**src/rtl/cpu_control_pkg.sv**
```systemverilog
// Shared control-path definitions for the CPU core: trap-controller states,
// the PC-source code for sequential fetch, and the mcause encoding for external interrupts.
package cpu_control_pkg;

    localparam int MAX_IRQ        = 16;
    localparam int IRQ_IDX_W      = 4;
    localparam int CAUSE_IRQ_BASE = 16;

    localparam logic [2:0] PC_SRC_PC_PLUS_4 = 3'd0;

    typedef enum logic [1:0] {
        ST_IDLE    = 2'd0,
        ST_WAIT    = 2'd1,
        ST_ACK     = 2'd2,
        ST_HANDLER = 2'd3
    } irq_state_e;

    // Interrupt bit set, exception code offset into the platform-defined range.
    function automatic logic [31:0] irq_cause(input logic [IRQ_IDX_W-1:0] idx);
        return 32'h8000_0000 | (32'(CAUSE_IRQ_BASE) + 32'(idx));
    endfunction

endpackage

```
**src/rtl/cpu_irq_priority_encoder.sv**
```systemverilog
// Fixed-priority encoder: reports the lowest-numbered asserted request line.
module cpu_irq_priority_encoder
    import cpu_control_pkg::*;
#(
    parameter int NUM_IRQ = 8
) (
    input  logic [NUM_IRQ-1:0]   req,
    output logic [IRQ_IDX_W-1:0] idx,
    output logic                 any
);

    always_comb begin
        // NOTE: every output gets a default before the loop so no path leaves it unassigned (no latch).
        idx = '0;
        any = 1'b0;
        // Walking downwards lets the lowest set index overwrite the others.
        for (int i = NUM_IRQ - 1; i >= 0; i--) begin
            if (req[i]) begin
                idx = IRQ_IDX_W'(i);
                any = 1'b1;
            end
        end
    end

endmodule

```
**src/rtl/cpu_interrupt_controller.sv**
```systemverilog
// External-interrupt controller: latches requests, waits for a quiet pipeline,
// then issues a single trap-entry pulse with mcause/mepc and tracks handler residency.
module cpu_interrupt_controller
    import cpu_control_pkg::*;
#(
    parameter int NUM_IRQ  = 8,
    parameter bit IRQ_EDGE = 1'b1
) (
    input  logic               clk,
    input  logic               rst,
    input  logic [NUM_IRQ-1:0] irq,
    input  logic               mie_global,
    input  logic [NUM_IRQ-1:0] mie_mask,
    input  logic               csr_write_e,
    input  logic               csr_write_m,
    input  logic               csr_write_w,
    input  logic [2:0]         pc_src_e,
    input  logic               stall_d,
    input  logic               valid_d,
    input  logic               valid_e,
    input  logic               valid_m,
    input  logic [31:0]        pc_f,
    input  logic [31:0]        pc_d,
    input  logic [31:0]        pc_e,
    input  logic [31:0]        pc_m,
    input  logic               mret_w,
    output logic               int_ack,
    output logic [31:0]        int_cause,
    output logic [31:0]        int_epc,
    output logic [NUM_IRQ-1:0] irq_pending,
    output logic               in_handler
);

    irq_state_e           state, state_next;
    logic [IRQ_IDX_W-1:0] idx, idx_next, enc_idx;
    logic [NUM_IRQ-1:0]   irq_q, pending, pending_next, eligible, ack_clr;
    logic [MAX_IRQ-1:0]   eligible_wide;
    logic                 enc_any, win_eligible, safe;

    assign in_handler    = (state == ST_HANDLER);
    assign eligible      = pending & mie_mask & {NUM_IRQ{mie_global & ~in_handler}};
    assign eligible_wide = MAX_IRQ'(eligible);
    assign win_eligible  = eligible_wide[idx];

    // Trap entry must not split a CSR update or race a redirect already in Execute.
    assign safe = ~csr_write_e & ~csr_write_m & ~csr_write_w
                & (pc_src_e == PC_SRC_PC_PLUS_4) & ~stall_d;

    cpu_irq_priority_encoder #(
        .NUM_IRQ (NUM_IRQ)
    ) u_prio (
        .req (eligible),
        .idx (enc_idx),
        .any (enc_any)
    );

    always_comb begin
        ack_clr = '0;
        if (state == ST_ACK) begin
            for (int i = 0; i < NUM_IRQ; i++) begin
                if (idx == IRQ_IDX_W'(i)) ack_clr[i] = 1'b1;
            end
        end
    end

    // Clearing the taken bit first means a fresh edge in the ACK cycle survives.
    always_comb begin
        if (IRQ_EDGE) pending_next = (pending & ~ack_clr) | (irq & ~irq_q);
        else          pending_next = irq;
    end

    always_ff @(posedge clk) begin
        // NOTE: non-blocking assignments so every register samples pre-edge values.
        if (rst) begin
            irq_q   <= '0;
            pending <= '0;
        end else begin
            irq_q   <= irq;
            pending <= pending_next;
        end
    end

    always_comb begin
        state_next = state;
        idx_next   = idx;
        case (state)
            ST_IDLE: begin
                if (enc_any) begin
                    state_next = ST_WAIT;
                    idx_next   = enc_idx;
                end
            end
            ST_WAIT: begin
                if (!enc_any) begin
                    state_next = ST_IDLE;
                end else if (!win_eligible) begin
                    idx_next = enc_idx;
                end else if (safe) begin
                    state_next = ST_ACK;
                end
            end
            ST_ACK: begin
                state_next = ST_HANDLER;
            end
            ST_HANDLER: begin
                if (mret_w) state_next = ST_IDLE;
            end
            default: begin
                state_next = ST_IDLE;
            end
        endcase
    end

    always_ff @(posedge clk) begin
        if (rst) begin
            state <= ST_IDLE;
            idx   <= '0;
        end else begin
            state <= state_next;
            idx   <= idx_next;
        end
    end

    assign int_ack     = (state == ST_ACK);
    assign int_cause   = int_ack ? irq_cause(idx) : 32'h0;
    assign irq_pending = pending;

    // Resume at the oldest instruction still in flight.
    always_comb begin
        int_epc = 32'h0;
        if (int_ack) begin
            if (valid_m)      int_epc = pc_m;
            else if (valid_e) int_epc = pc_e;
            else if (valid_d) int_epc = pc_d;
            else              int_epc = pc_f;
        end
    end

endmodule

```
**config.mk**
```make
export PLATFORM = asap7
export DESIGN_NAME = cpu_interrupt_controller
export DESIGN_NICKNAME = d
export VERILOG_FILES = /design/src/rtl/cpu_control_pkg.sv /design/src/rtl/cpu_irq_priority_encoder.sv /design/src/rtl/cpu_interrupt_controller.sv
export SDC_FILE = /design/constraint.sdc
export NUM_CORES = 1
export LEC_CHECK = 0
export ABC_CLOCK_PERIOD_IN_PS = 480
export BUFFER_PORTS_ARGS = -buffer_cell BUFx2_ASAP7_75t_R
export CORE_UTILIZATION = 48
export CORNER = TC
export DETAILED_ROUTE_END_ITERATION = 8
export PLACE_DENSITY = 0.92
export SYNTH_ARGS = -nofsm -noshare
export SYNTH_HDL_FRONTEND = slang
export SYNTH_SLANG_ARGS = --single-unit
```
**constraint.sdc**
```tcl
# times in ps, capacitances in fF
create_clock -name clk -period 480 [get_ports clk]
set_input_delay 0 -clock clk [delete_from_list [all_inputs] [get_ports clk]]
set_output_delay 0 -clock clk [all_outputs]
set_load 5 [all_outputs]
```
== Word-level counts from Yosys, hierarchy flattened ==
Cells that the tools add are included.
Operators by class
  add/sub/neg operators: 1
  multipliers: 0
  div/mod/pow operators: 0
  order comparisons: 1
  equal/unequal tests: 16
  shift-type cells: 0
  muxes and demuxes: 42
  bitwise operators: 17
  reduce and logical (&&, ||, !) cells: 6
Operator list (number)
  $mux 32: 5
  $and 8x8->8: 4
  $mux 3: 8
  $mux 1: 17
  $eq 4x3->1 const B: 4
  $not 8->8: 2
  $mux 4: 3
  $mux 2: 5
  $eq 4x2->1 const B: 2
  $mux 8: 1
  $ne 2x2->1 const B: 4
  $or 8x8->8: 1
  $pmux 2 s4: 1
  $pmux 4 s2: 1
  $reduce_and 4->1: 2
  $add 5x4->6 const A: 1
  $ne 3x3->1 const B: 2
  $and 1x1->1: 5
  $lt 4x5->1 const B: 1
  $not 1->1: 5
  $bmux 1 s4: 1
  $eq 2x2->1 const B: 2
  $eq 4x1->1 const B: 1
  $logic_not 4->1: 1
  4 further kinds: 4
Storage, ports and cells
  register bits after elaboration: 22
  latch bits: 0
  bits in writable memories: 0
  memory bits (read-only): 0
  input port bits: 158
  word-level logic and storage cells: 87
  memories: 0

== Longest topological paths before layout ==
Gate-level depths: netlist of the first run.
  word-level depth: 15
  depth in mapped cells: 9
  depth with buffers taken out: 6

== Modules after synthesis ==
From an unflattened synthesis of the first run, not the netlist that was laid out.
Unflattened totals
  cells, all modules: 415
  area total of the unflattened synthesis: 41.334 µm²
By module, submodules not included
  cpu_interrupt_controller: times used 1, cells each 396, area each 39.789 µm², seq. area each 6.415 µm²
  cpu_irq_priority_encoder: times used 1, cells each 19, area each 1.545 µm², seq. area each 0.000 µm²

== Worst setup path before layout of the first run ==
No wires, ideal clock.
  path kind: register to register
  start: register state[1]
  end: register idx[0]
  setup time: 17.9 ps
  arrival: 270.2 ps
  required time: 462.1 ps
  setup slack: 191.9 ps
  stages on the path, launching flop included: 10
  clock period less this slack: 288.1 ps
  cell sequence: DFFHQNx1 -> BUFx6f -> OA21x2 -> BUFx6f -> AND4x2 -> AOI211x1 -> AO221x1 -> BUFx6f -> AND5x1 -> OA21x2
Between the ends
  cells in the longest elaborated chain, start to end: 15
RTL lines
  start, declared: RTL line cpu_interrupt_controller.sv:34  | irq_state_e state, state_next;
  start signal, assigned: RTL line cpu_interrupt_controller.sv:119  | state <= state_next;
  $eq 2x2->1: RTL line cpu_interrupt_controller.sv:40  | assign in_handler = (state == ST_HANDLER);
  $not 1->1: RTL line cpu_interrupt_controller.sv:41  | assign eligible = pending & mie_mask & {NUM_IRQ{mie_global & ~in_handler}};
  $and 1x1->1: RTL line cpu_interrupt_controller.sv:41
  $and 8x8->8: RTL line cpu_interrupt_controller.sv:41
  $mux 3 (8 in series): RTL line cpu_irq_priority_encoder.sv:18  | if (req[i]) begin
  $mux 4: RTL line cpu_interrupt_controller.sv:96  | end else if (!win_eligible) begin
  $mux 4: RTL line cpu_interrupt_controller.sv:94  | if (!enc_any) begin
  $pmux 4 s2: RTL line cpu_interrupt_controller.sv:86  | case (state)
  end signal, assigned: RTL line cpu_interrupt_controller.sv:120  | idx <= idx_next;
  end, declared: RTL line cpu_interrupt_controller.sv:35  | logic [IRQ_IDX_W-1:0] idx, idx_next, enc_idx;
Parallel ways exist; a longest one is shown, timed or not. The select of a mux whose other input is x is not followed.
A chain may end at the register's enable or synchronous reset.

== Final worst setup path of the first run ==
  start: register state[1]
  end: output port int_epc[14]
Between the ends
  cells in the longest elaborated chain, start to end: 2
RTL lines
  $eq 2x2->1: RTL line cpu_interrupt_controller.sv:124  | assign int_ack = (state == ST_ACK);
  $mux 32: RTL line cpu_interrupt_controller.sv:131  | if (int_ack) begin
  end, declared: RTL line cpu_interrupt_controller.sv:29  | output logic [31:0] int_epc,
No other way between the ends.

==> qor.yml, run 1 <==
grt:
  grt_pass1_vias: 4265
  overflow: 0
  grtUsagem3_pct: 23.15
  gr-max-usage-layer: "M2"
  track_usage_pct: 11.72
  grt_max_degree: 61
  grt_pass1_wl_um: 1964
  m2_usage_pct: 23.88
  m4_usage_pct: 5.046
cts:
  clk_pin_slew_ps: 37
  htree_num_levels: 1
  cts_resized: 0
  clk_path_buf_depth: 2
  postCtsSetupBuffers: 0
  clock_sinks: 21
  cts_root_buf: "BUFx2"
  clock_latency_ps: 48
  cts_made_buffers: 3
  cts_tree: "done"
timing:
  fin_crit_sh_pct: 67.79
  hold_viol_final: 0
  slew_violations: 0
  slew_headroom_pct: 18.99
  tightest_slew_ps: 259.2
  skew_ps: 3.831
  fin_crit_ps: 325.4
  fin_ws_ps: 154.6
  hold_ws_ps: 1.052
  setup_violations: 0
  rsz0062_at_grt: "false"
  clock.fmax_ghz: 3.073
  setup_tns_ps: 0
worst_setup_path:
  cp_cell_sequence: "INVx1 -> AND2x2 -> AND2x2 -> BUFx2"
  crit_fanout: 35
  critical_path.max_stage_delay_ps: 90
  cp_top_family: "simple AND/OR/NAND/NOR gates"
  arrival_ps: 325
  critPathRequiredTime_ps: 480
  cp-start-kind: "flip-flop"
  path_buf_inv: 2
  crit_top_cell: "AND2x2"
  cp_slowest_cell: "DFFHQNx1"
  end_kind: "primary output"
  criticalPathCategory: "reg2out"
pwr:
  cellLeakagePower_uw: 0.04743
  p_seq_share_pct: 31.9
  p_switching_uw: 67.06
  vdd.ir_drop.worst_mv: 1.085
  combPwrFrac_pct: 50.9
  p_total_uw: 183.0
  pwr-share-clk_pct: 17.3
  p_int_uw: 115.9
  netSwitchingFraction_pct: 36.65
  cellPowerDensity_nw_per_um2: 3152
job:
  cap_violations: 0
floorplanning:
  dieWidth_um: 11.37
  core_sq_um: 85.76
  die_area_sq_um: 129.3
  num_rows: 34
  start_util_pct: 49.15
  die_y_um: 11.37
  io_pins: 232
layout:
  layout.nets: 779
  area_growth_pct: 37.70
  drive_gt1_share_pct: 53.39
  fill_cells: 443
  diodes: 0
  stdcell_count: 688
route:
  vias: 4407
  drt_iter0_drc: 136
  vias_per_cell: 6.406
  drt_wl_total_um: 1298
  drc: 0
  firstDrtPassIters: 3
  ant_nets: 0
  wl_per_cell_um: 1.887
synthesis:
  ys_seq_area_share_pct: 14.53
  synth_area_leaders: "DFFHQNx1, AOI211x1, BUFx2"
  syn_avg_cell_area_sq_um: 0.1006
  synth.top_cell.area_share_pct: 14.53
  synthCells: 419
  yosysTopAreaCell: "DFFHQNx1"
  yosysWarnings: 1
  synth-seq-cells: 21
  synth.distinct_cells: 28
  yosys.area_share.simple_pct: 24.07
  synth_comb_area_leader: "compound AO/OA/AOI/OAI gates"
  synthAdderAreaFrac_pct: 0
  synth-compound-area-share_pct: 41.51
  netlist_area_sq_um: 42.15
  synth_xor_area_share_pct: 0
place:
  hpwl_um: 1070
  gp_congestion: 0.5705
  post-place-cells: 658
  port_buffers: 204
  dp_slack_ps: 162.4
outcome:
  status: "complete, no violations"
hold_path:
  hold_class: "in2reg"
[cells in the mapped netlist (all sizes together)]
| cell type | count |
|---|---|
| INV | 82 |
| BUF | 62 |
| AND2 | 44 |
| NAND2 | 43 |
| AO21 | 41 |
| AOI211 | 35 |
| OA211 | 33 |
| DFFHQN | 21 |
| AOI21 | 10 |
| OA21 | 9 |
| AND3 | 7 |
| AO22 | 7 |
| AND4 | 6 |
| NOR2 | 4 |
| AND5 | 3 |
| OAI21 | 2 |
| OR4 | 2 |
| AO211 | 1 |
| AO221 | 1 |
| AO32 | 1 |
| AOI221 | 1 |
| NAND3 | 1 |
| OR2 | 1 |
| OR3 | 1 |
| TIELO | 1 |
[path summary, 6_finish.rpt]
check / to / slack, ps / cells past startpoint / from
max reg2reg: idx[0]$_SDFFE_PP0P_ / 160 / 6 / state[1]$_SDFFE_PP0P_
min reg2reg: irq_pending[0]$_SDFF_PP0_ / 57 / 2 / irq_q[0]$_SDFF_PP0_
max: int_epc[14] / 155 / 4 / state[1]$_SDFFE_PP0P_
min: irq_q[6]$_SDFF_PP0_ / 1 / 4 / irq[6]
[per-stage QoR]
stage / utilization, % / cell area [sq um]
finish: 67.68 / 58.04
global route: 67.68 / 58.04
CTS: 67.43 / 57.82
detailed placement: 64.98 / 55.72
global placement: 64.98 / 55.72
floorplan: - / 43.29
[cells by family (layout without fill, tap and decap cells)]
logic type             after synthesis  after routing
other                                1             27
buffers and inverters              144            319
DFF                                 21             21
and+or+nand+nor                    112            112
AOI/OAI and AO/OA                  141            141
[state kept, by name, indices dropped and copies added, names as in the netlist]
signal	cells
idx	3
irq_q	8
irq_pending	8
state	2
[power groups by stage]
stage / registers [uW] / clock network, uW / logic, uW
after detailed placement: 60.4 / 0 / 88.9
final: 58.3 / 31.6 / 93.1
after global placement: 60.3 / 0 / 87.5
after global routing: 58.5 / 33.0 / 97.5
after CTS: 58.3 / 31.6 / 92.1
after floorplan: 58.7 / 0 / 66.9
[cell type report]
| type | count | area [sq um] | share of cell area [%] |
|---|---|---|---|
| inverter | 82 | 3.601 | 6.204 |
| clock buffer | 4 | 0.4228 | 0.7285 |
| timing repair buffer | 233 | 17.09 | 29.44 |
| multi-input combinational | 253 | 27.64 | 47.63 |
| tie | 27 | 1.181 | 2.035 |
| sequential | 21 | 6.124 | 10.55 |
| tap | 68 | 1.983 | 3.416 |
[cell usage in the layout (no fill, tap or decap)]
cell      instances
OR4x1             2
BUFx2           233
OR2x2             1
INVx2             1
AND4x2            5
OA21x2            9
AND5x1            3
AO32x1            1
AO21x1           41
AOI21x1          10
NAND2x1          43
AND2x2           44
AO211x2           1
NAND3x1           1
OA211x2          33
INVx1            81
NOR2x1            4
BUFx6f            1
AO221x1           1
AND4x1            1
AOI221x1          1
AOI211x1         35
TIELOx1          27
BUFx3             2
AO22x1            7
AND3x1            7
BUFx10            1
OAI21x1           2
DFFHQNx1         21
OR3x1             1
[timing repair]
item | 4_1_cts | 5_1_grt
endpoints found under the setup margin | 0 | 0
hold endpoints to repair | 18 | 3
hold buffers | 23 | 3
[worst reg2reg max path, stage delays in order (launching register included)]
cell and delay, ps:
DFFHQNx1 87, OA21x2 55, AND5x1 38, NOR2x1 13, AO221x1 48, AND5x1 47, OA21x2 22
[routing by layer]
metal	up-vias	wire length, um
M1	1743	-
M2	2147	369
M3	408	564
M4	109	249
M5	0	114
M6	0	0
M7	-	0
No activity file was read; power rests on OpenSTA's default activity.
==> inputs of run 2 (changes only) <==
--- a/config.mk
+++ b/config.mk
@@ -5,12 +5,12 @@
 export SDC_FILE = /design/constraint.sdc
 export NUM_CORES = 1
 export LEC_CHECK = 0
-export ABC_CLOCK_PERIOD_IN_PS = 480
+export ABC_CLOCK_PERIOD_IN_PS = 300
 export BUFFER_PORTS_ARGS = -buffer_cell BUFx2_ASAP7_75t_R
-export CORE_UTILIZATION = 48
+export CORE_UTILIZATION = 44
 export CORNER = TC
 export DETAILED_ROUTE_END_ITERATION = 8
-export PLACE_DENSITY = 0.92
+export PLACE_DENSITY = 0.86
 export SYNTH_ARGS = -nofsm -noshare
 export SYNTH_HDL_FRONTEND = slang
 export SYNTH_SLANG_ARGS = --single-unit
==> constraint.sdc (replaced) <==
# times in ps, capacitances in fF
create_clock -name clk -period 300 [get_ports clk]
set_input_delay 0 -clock clk [delete_from_list [all_inputs] [get_ports clk]]
set_output_delay 0 -clock clk [all_outputs]
set_load 5 [all_outputs]
==> run 2 against run 1 <==
  * First-iteration DRC count fell by 26%
  * Flip-flop and latch count did not move
  * Sequential power rose by 58%
  * Global-route usage fell by 0.58 points
  * Critical path type is now reg2reg
  * Final cell count rose by 1.9%
  * Wire length rose by 3.8%
  * Largest cell class unchanged
  * Highest routed layer unchanged
  * Sequential share of layout area fell by 0.19 points
  * Utilization fell by 3.0 points
  * Register-to-register slack got worse by 150 ps
==> qor.yml, run 2 (synthesis results as in run 1) <==
outcome:
  status: "complete, no violations"
route:
  drc: 0
  wl_per_cell_um: 1.922
  firstDrtPassIters: 3
  drt_wl_total_um: 1347
  wl_m4_um: 243
  m2_length_um: 385
  wl_m3_um: 605
  vias_per_cell: 6.334
  drt_iter0_drc: 100
  ant_nets: 0
  vias: 4440
hold_path:
  whs_path_depth: 5
  worstHoldStart: "irq[3]"
  whs_endpoint: "irq_pending[3]$_SDFF_PP0_"
  hold_class: "in2reg"
cts:
  clock_latency_ps: 51
  htree_num_levels: 1
  cts_tree: "done"
  clk_pin_slew_ps: 43
  cts_root_buf: "BUFx2"
  clock_sinks: 21
  clk_path_buf_depth: 2
  cts_made_buffers: 3
timing:
  fin_crit_sh_pct: 96.97
  slew_headroom_pct: 46.08
  rsz0062_at_grt: "false"
  setup_violations: 0
  setup_tns_ps: 0
  hold_viol_final: 0
  fin_ws_ps: 9.082
  clock.fmax_ghz: 3.437
  fin_crit_ps: 290.9
  slew_violations: 0
  hold_ws_ps: 2.020
  tightest_slew_ps: 172.5
  skew_ps: 5.580
worst_setup_path:
  r2r_start: "idx[0]$_SDFFE_PP0P_"
  cp-start-kind: "flip-flop"
  crit_fanout: 6
  reg2reg_depth: 6
  end_kind: "flip-flop"
  critPathRequiredTime_ps: 338
  arrival_ps: 329
  rrSetupSlack_ps: 9
  criticalPathCategory: "reg2reg"
  reg2reg_to: "idx[2]$_SDFFE_PP0P_"
floorplanning:
  num_rows: 35
  die_y_um: 11.79
  start_util_pct: 45.89
  dieWidth_um: 11.79
  io_pins: 232
  core_sq_um: 91.85
  die_area_sq_um: 138.9
grt:
  grt_pass1_wl_um: 2042
  overflow: 0
  grt_max_degree: 65
  grt_pass1_vias: 4399
  track_usage_pct: 11.14
place:
  dp_slack_ps: 11.04
  port_buffers: 204
  hpwl_um: 1077
  post_dp_cell_area_sq_um: 56.25
  gp_congestion: 0.5699
layout:
  final_common_cell: "BUFx2"
  drive_gt1_share_pct: 54.68
  layout_common_cells: "BUFx2, INVx1, NAND2x1, AND2x2, AO21x1"
  layout.nets: 790
  area_growth_pct: 40.95
  fin_area_sq_um: 59.41
  fill_cells: 465
  diodes: 0
job:
  cap_violations: 0
pwr:
  cellPowerDensity_nw_per_um2: 5370
  cellLeakagePower_uw: 0.04949
  vdd.ir_drop.worst_mv: 4.119
-- run 2: cell types whose count changed in the layout (fill, tap and decap cells not counted), sizes merged --
cell | before | now
BUF | 237 | 248
-- run 2: worst max-delay path by stage --
stage                     cells after the start                   to  slack, ps                   from
after global placement                        6  idx[0]$_SDFFE_PP0P_         17    idx[1]$_SDFFE_PP0P_
after detailed placement                      6  idx[0]$_SDFFE_PP0P_         11    idx[1]$_SDFFE_PP0P_
after global routing                          6  idx[2]$_SDFFE_PP0P_          3    idx[0]$_SDFFE_PP0P_
after CTS                                     6  idx[2]$_SDFFE_PP0P_          4    idx[0]$_SDFFE_PP0P_
after floorplan                               9  idx[0]$_SDFFE_PP0P_         12  state[1]$_SDFFE_PP0P_
final                                         6  idx[2]$_SDFFE_PP0P_          9    idx[0]$_SDFFE_PP0P_
-- run 2: per-stage QoR --
stage | cells | util (%) | total power (uW)
6_report | 701 | 64.68 | 319.1
5_1_grt | 701 | 64.68 | 328.2
4_1_cts | 701 | 64.63 | 316.9
3_5_place_dp | 664 | 61.24 | 240.5
3_3_place_gp | 664 | 61.24 | 238.2
2_1_floorplan | 445 | - | 200.9
-- run 2: final cells by class --
cell class                      instances  area, sq um  area share [%]
Clock buffer                            4       0.6561           1.104
Inverter                               82        3.601           6.061
Multi-Input combinational cell        253        27.72           46.65
Sequential cell                        21        6.153           10.36
Tap cell                               70        2.041           3.436
Tie cell                               27        1.181           1.988
Timing Repair Buffer                  244        18.06           30.40
-- run 2: critical path, cell delays in order (launching register included) --
cell	delay (ps)
DFFHQNx2	85
INVx1	31
AND4x1	38
AOI211x1	23
AO221x2	50
NAND3x1	22
OA211x2	29
-- run 2: report_power, final --
part,internal [uW],total (uW),switching [uW]
Sequential,87.7,92.1,4.35
Combinational,75.7,154,78.6
Clock,43.3,72.6,29.2
Total,207,319,112
-- run 2: timing repair --
| action | CTS | global route |
|---|---|---|
| endpoints found under the setup margin | 32 | 3 |
| hold buffers | 33 | 0 |
| setup buffers | 0 | 0 |
| resized for setup | 1 | 3 |
| endpoints found under the hold margin | 19 | 0 |
-- run 2: per-layer routing --
metal | global-route usage [%] | share of wire [%] | vias up
M7 | 0 | 0 | -
M4 | 4.360 | 18 | 129
M1 | - | - | 1765
M6 | 0 | 0 | 0
M2 | 22.25 | 29 | 2142
M3 | 23.10 | 45 | 404
M5 | 4.633 | 8.3 | 0
==> inputs of run 3 (changes only) <==
--- a/config.mk
+++ b/config.mk
@@ -7,10 +7,11 @@
 export LEC_CHECK = 0
 export ABC_CLOCK_PERIOD_IN_PS = 300
 export BUFFER_PORTS_ARGS = -buffer_cell BUFx2_ASAP7_75t_R
-export CORE_UTILIZATION = 44
+export CORE_UTILIZATION = 45
 export CORNER = TC
+export CTS_BUF_LIST = BUFx2_ASAP7_75t_R BUFx4_ASAP7_75t_R BUFx8_ASAP7_75t_R
 export DETAILED_ROUTE_END_ITERATION = 8
-export PLACE_DENSITY = 0.86
+export PLACE_DENSITY = 0.88
 export SYNTH_ARGS = -nofsm -noshare
 export SYNTH_HDL_FRONTEND = slang
 export SYNTH_SLANG_ARGS = --single-unit
==> run 3 against run 2 <==
  * Flip-flop and latch count is the same
  * Utilization about the same
  * Non-clock buffer count down 4
  * Critical path type unchanged
  * Largest power group unchanged
  * Highest routed layer unchanged
==> qor.yml, run 3 (synthesis results as in run 1) <==
hold_path:
  whs_endpoint: "state[0]$_SDFFE_PP0P_"
  whs_path_depth: 4
  worstHoldStart: "mret_w"
  hold_class: "in2reg"
timing:
  setup_violations: 0
  skew_ps: 4.446
  clock.fmax_ghz: 3.426
  setup_tns_ps: 0
  slew_headroom_pct: 46.94
  tightest_slew_ps: 169.8
  slew_violations: 0
  fin_crit_ps: 291.9
  hold_viol_final: 0
  fin_crit_sh_pct: 97.29
worst_setup_path:
  end_kind: "flip-flop"
  rrSetupSlack_ps: 8
  crit_fanout: 6
  critical_path.max_stage_delay_ps: 81
  cp_cell_sequence: "INVx1 -> AND4x1 -> AOI211x1 -> AO221x1 -> NAND3x1 -> OA211x2"
  arrival_ps: 330
  cp-start-kind: "flip-flop"
  criticalPathCategory: "reg2reg"
  path_buf_inv: 1
  r2r_start: "idx[0]$_SDFFE_PP0P_"
  reg2reg_to: "idx[2]$_SDFFE_PP0P_"
  reg2reg_depth: 6
  cp_slowest_cell: "DFFHQNx1"
  cp_top_family: "compound AO/OA/AOI/OAI gates"
  critPathRequiredTime_ps: 338
floorplanning:
  start_util_pct: 46.40
  die_area_sq_um: 136.4
  dieWidth_um: 11.68
  die_y_um: 11.68
  io_pins: 232
  core_sq_um: 90.83
  num_rows: 35
pwr:
  pwr-share-clk_pct: 13.4
  combPwrFrac_pct: 54.1
  netSwitchingFraction_pct: 38.38
  p_seq_share_pct: 32.6
  vdd.ir_drop.worst_mv: 1.896
  cellLeakagePower_uw: 0.04846
  p_int_uw: 174.0
  cellPowerDensity_nw_per_um2: 4807
  p_switching_uw: 108.4
layout:
  fill_cells: 471
  seqCellArea_sq_um: 6.138
  final_common_cell: "BUFx2"
  utilization_pct: 64.69
  multi_input_area_sq_um: 27.70
  layout_common_cells: "BUFx2, INVx1, NAND2x1, AND2x2, AO21x1"
  area_growth_pct: 39.40
  drive_gt1_share_pct: 54.07
  layout.nets: 786
  diodes: 0
place:
  gp_congestion: 0.5687
  port_buffers: 204
  hpwl_um: 1070
cts:
  cts_made_buffers: 3
  cts_root_buf: "BUFx2"
  clock_sinks: 21
  clk_path_buf_depth: 2
  clock_latency_ps: 49
  postCtsSetupBuffers: 0
  htree_num_levels: 1
  cts_tree: "done"
  clk_pin_slew_ps: 36
route:
  drt_wl_total_um: 1289
  wl_per_cell_um: 1.849
  m2_length_um: 383
  wl_m4_um: 229
  dr.max_layer_used: "M5"
  vias_per_cell: 6.426
  drt_iter0_drc: 101
  wl_m3_um: 570
  firstDrtPassIters: 2
  ant_nets: 0
  vias: 4479
  drc: 0
grt:
  grt_pass1_wl_um: 1992
  grt_pass1_vias: 4304
  overflow: 0
  track_usage_pct: 11.05
  grt_max_degree: 47
job:
  cap_violations: 0
outcome:
  status: "complete, no violations"
==> run 3: changes by cell type in the layout (fill, tap and decap cells not counted), sizes merged <==
cell / previous run / this run
BUF: 248 / 243
INV: 82 / 83
==> run 3: stage by stage <==
| stage | power, uW | hold slack (ps) | cell area (sq um) | cells | setup slack [ps] |
|---|---|---|---|---|---|
| CTS | 281.5 | 0.1730 | 58.52 | 694 | 13.52 |
| detailed placement | 240.4 | 26.17 | 56.22 | 663 | 12.86 |
| global placement | 238.1 | 25.76 | 56.22 | 663 | 16.91 |
| global route | 293.0 | 0.02041 | 58.76 | 697 | -0.2788 |
| floorplan | 200.9 | 7.033 | 43.29 | 445 | 11.91 |
| finish | 282.5 | 1.336 | 58.76 | 697 | 8.137 |
==> run 3: final cells by class <==
| type | instances | area share (%) |
|---|---|---|
| clock buffers | 3 | 0.3722 |
| well taps | 70 | 3.474 |
| multi-input cells | 253 | 47.15 |
| repair buffers | 240 | 30.32 |
| tie cells | 27 | 2.010 |
| inverters | 82 | 6.129 |
| clock inverters | 1 | 0.09926 |
| flip-flops and latches | 21 | 10.45 |
==> run 3: worst max path at each step <==
stage	cells past startpoint	start	endpoint	slack (ps)
3_5_place_dp	6	idx[1]$_SDFFE_PP0P_	idx[0]$_SDFFE_PP0P_	13
5_1_grt	6	idx[0]$_SDFFE_PP0P_	idx[2]$_SDFFE_PP0P_	-0.3
4_1_cts	6	idx[0]$_SDFFE_PP0P_	idx[2]$_SDFFE_PP0P_	14
3_3_place_gp	6	idx[1]$_SDFFE_PP0P_	idx[0]$_SDFFE_PP0P_	17
6_report	6	idx[0]$_SDFFE_PP0P_	idx[2]$_SDFFE_PP0P_	8
2_1_floorplan	9	state[1]$_SDFFE_PP0P_	idx[0]$_SDFFE_PP0P_	12
==> run 3: routing by layer <==
layer / GRT usage [%] / vias to the layer above
M6: 0 / 0
M3: 21.58 / 428
M4: 4.582 / 117
M2: 22.87 / 2177
M1: - / 1757
M5: 4.928 / 0
M7: 0 / -
==> run 3: power groups by stage <==
stage | logic, uW | registers, uW | clock network, uW
CTS | 151 | 91.8 | 38.5
detailed placement | 145 | 95.3 | 0
global placement | 143 | 95.2 | 0
floorplan | 107 | 93.9 | 0
global route | 160 | 92.3 | 40.9
finish | 153 | 92.0 | 37.8
==> run 3: repair_timing <==
item                       in CTS  in global routing
resized for setup               1                  1
hold endpoints to repair       18                  3
cloned                          0                  0
hold buffers                   27                  3
pin swaps                       0                  0
setup endpoints to repair      32                  2
==> run 3: worst register-to-register path, stage delays in order, from the launching register on <==
cell and delay (ps):
DFFHQNx1 81, INVx1 34, AND4x1 37, AOI211x1 22, AO221x1 52, NAND3x1 27, OA211x2 30
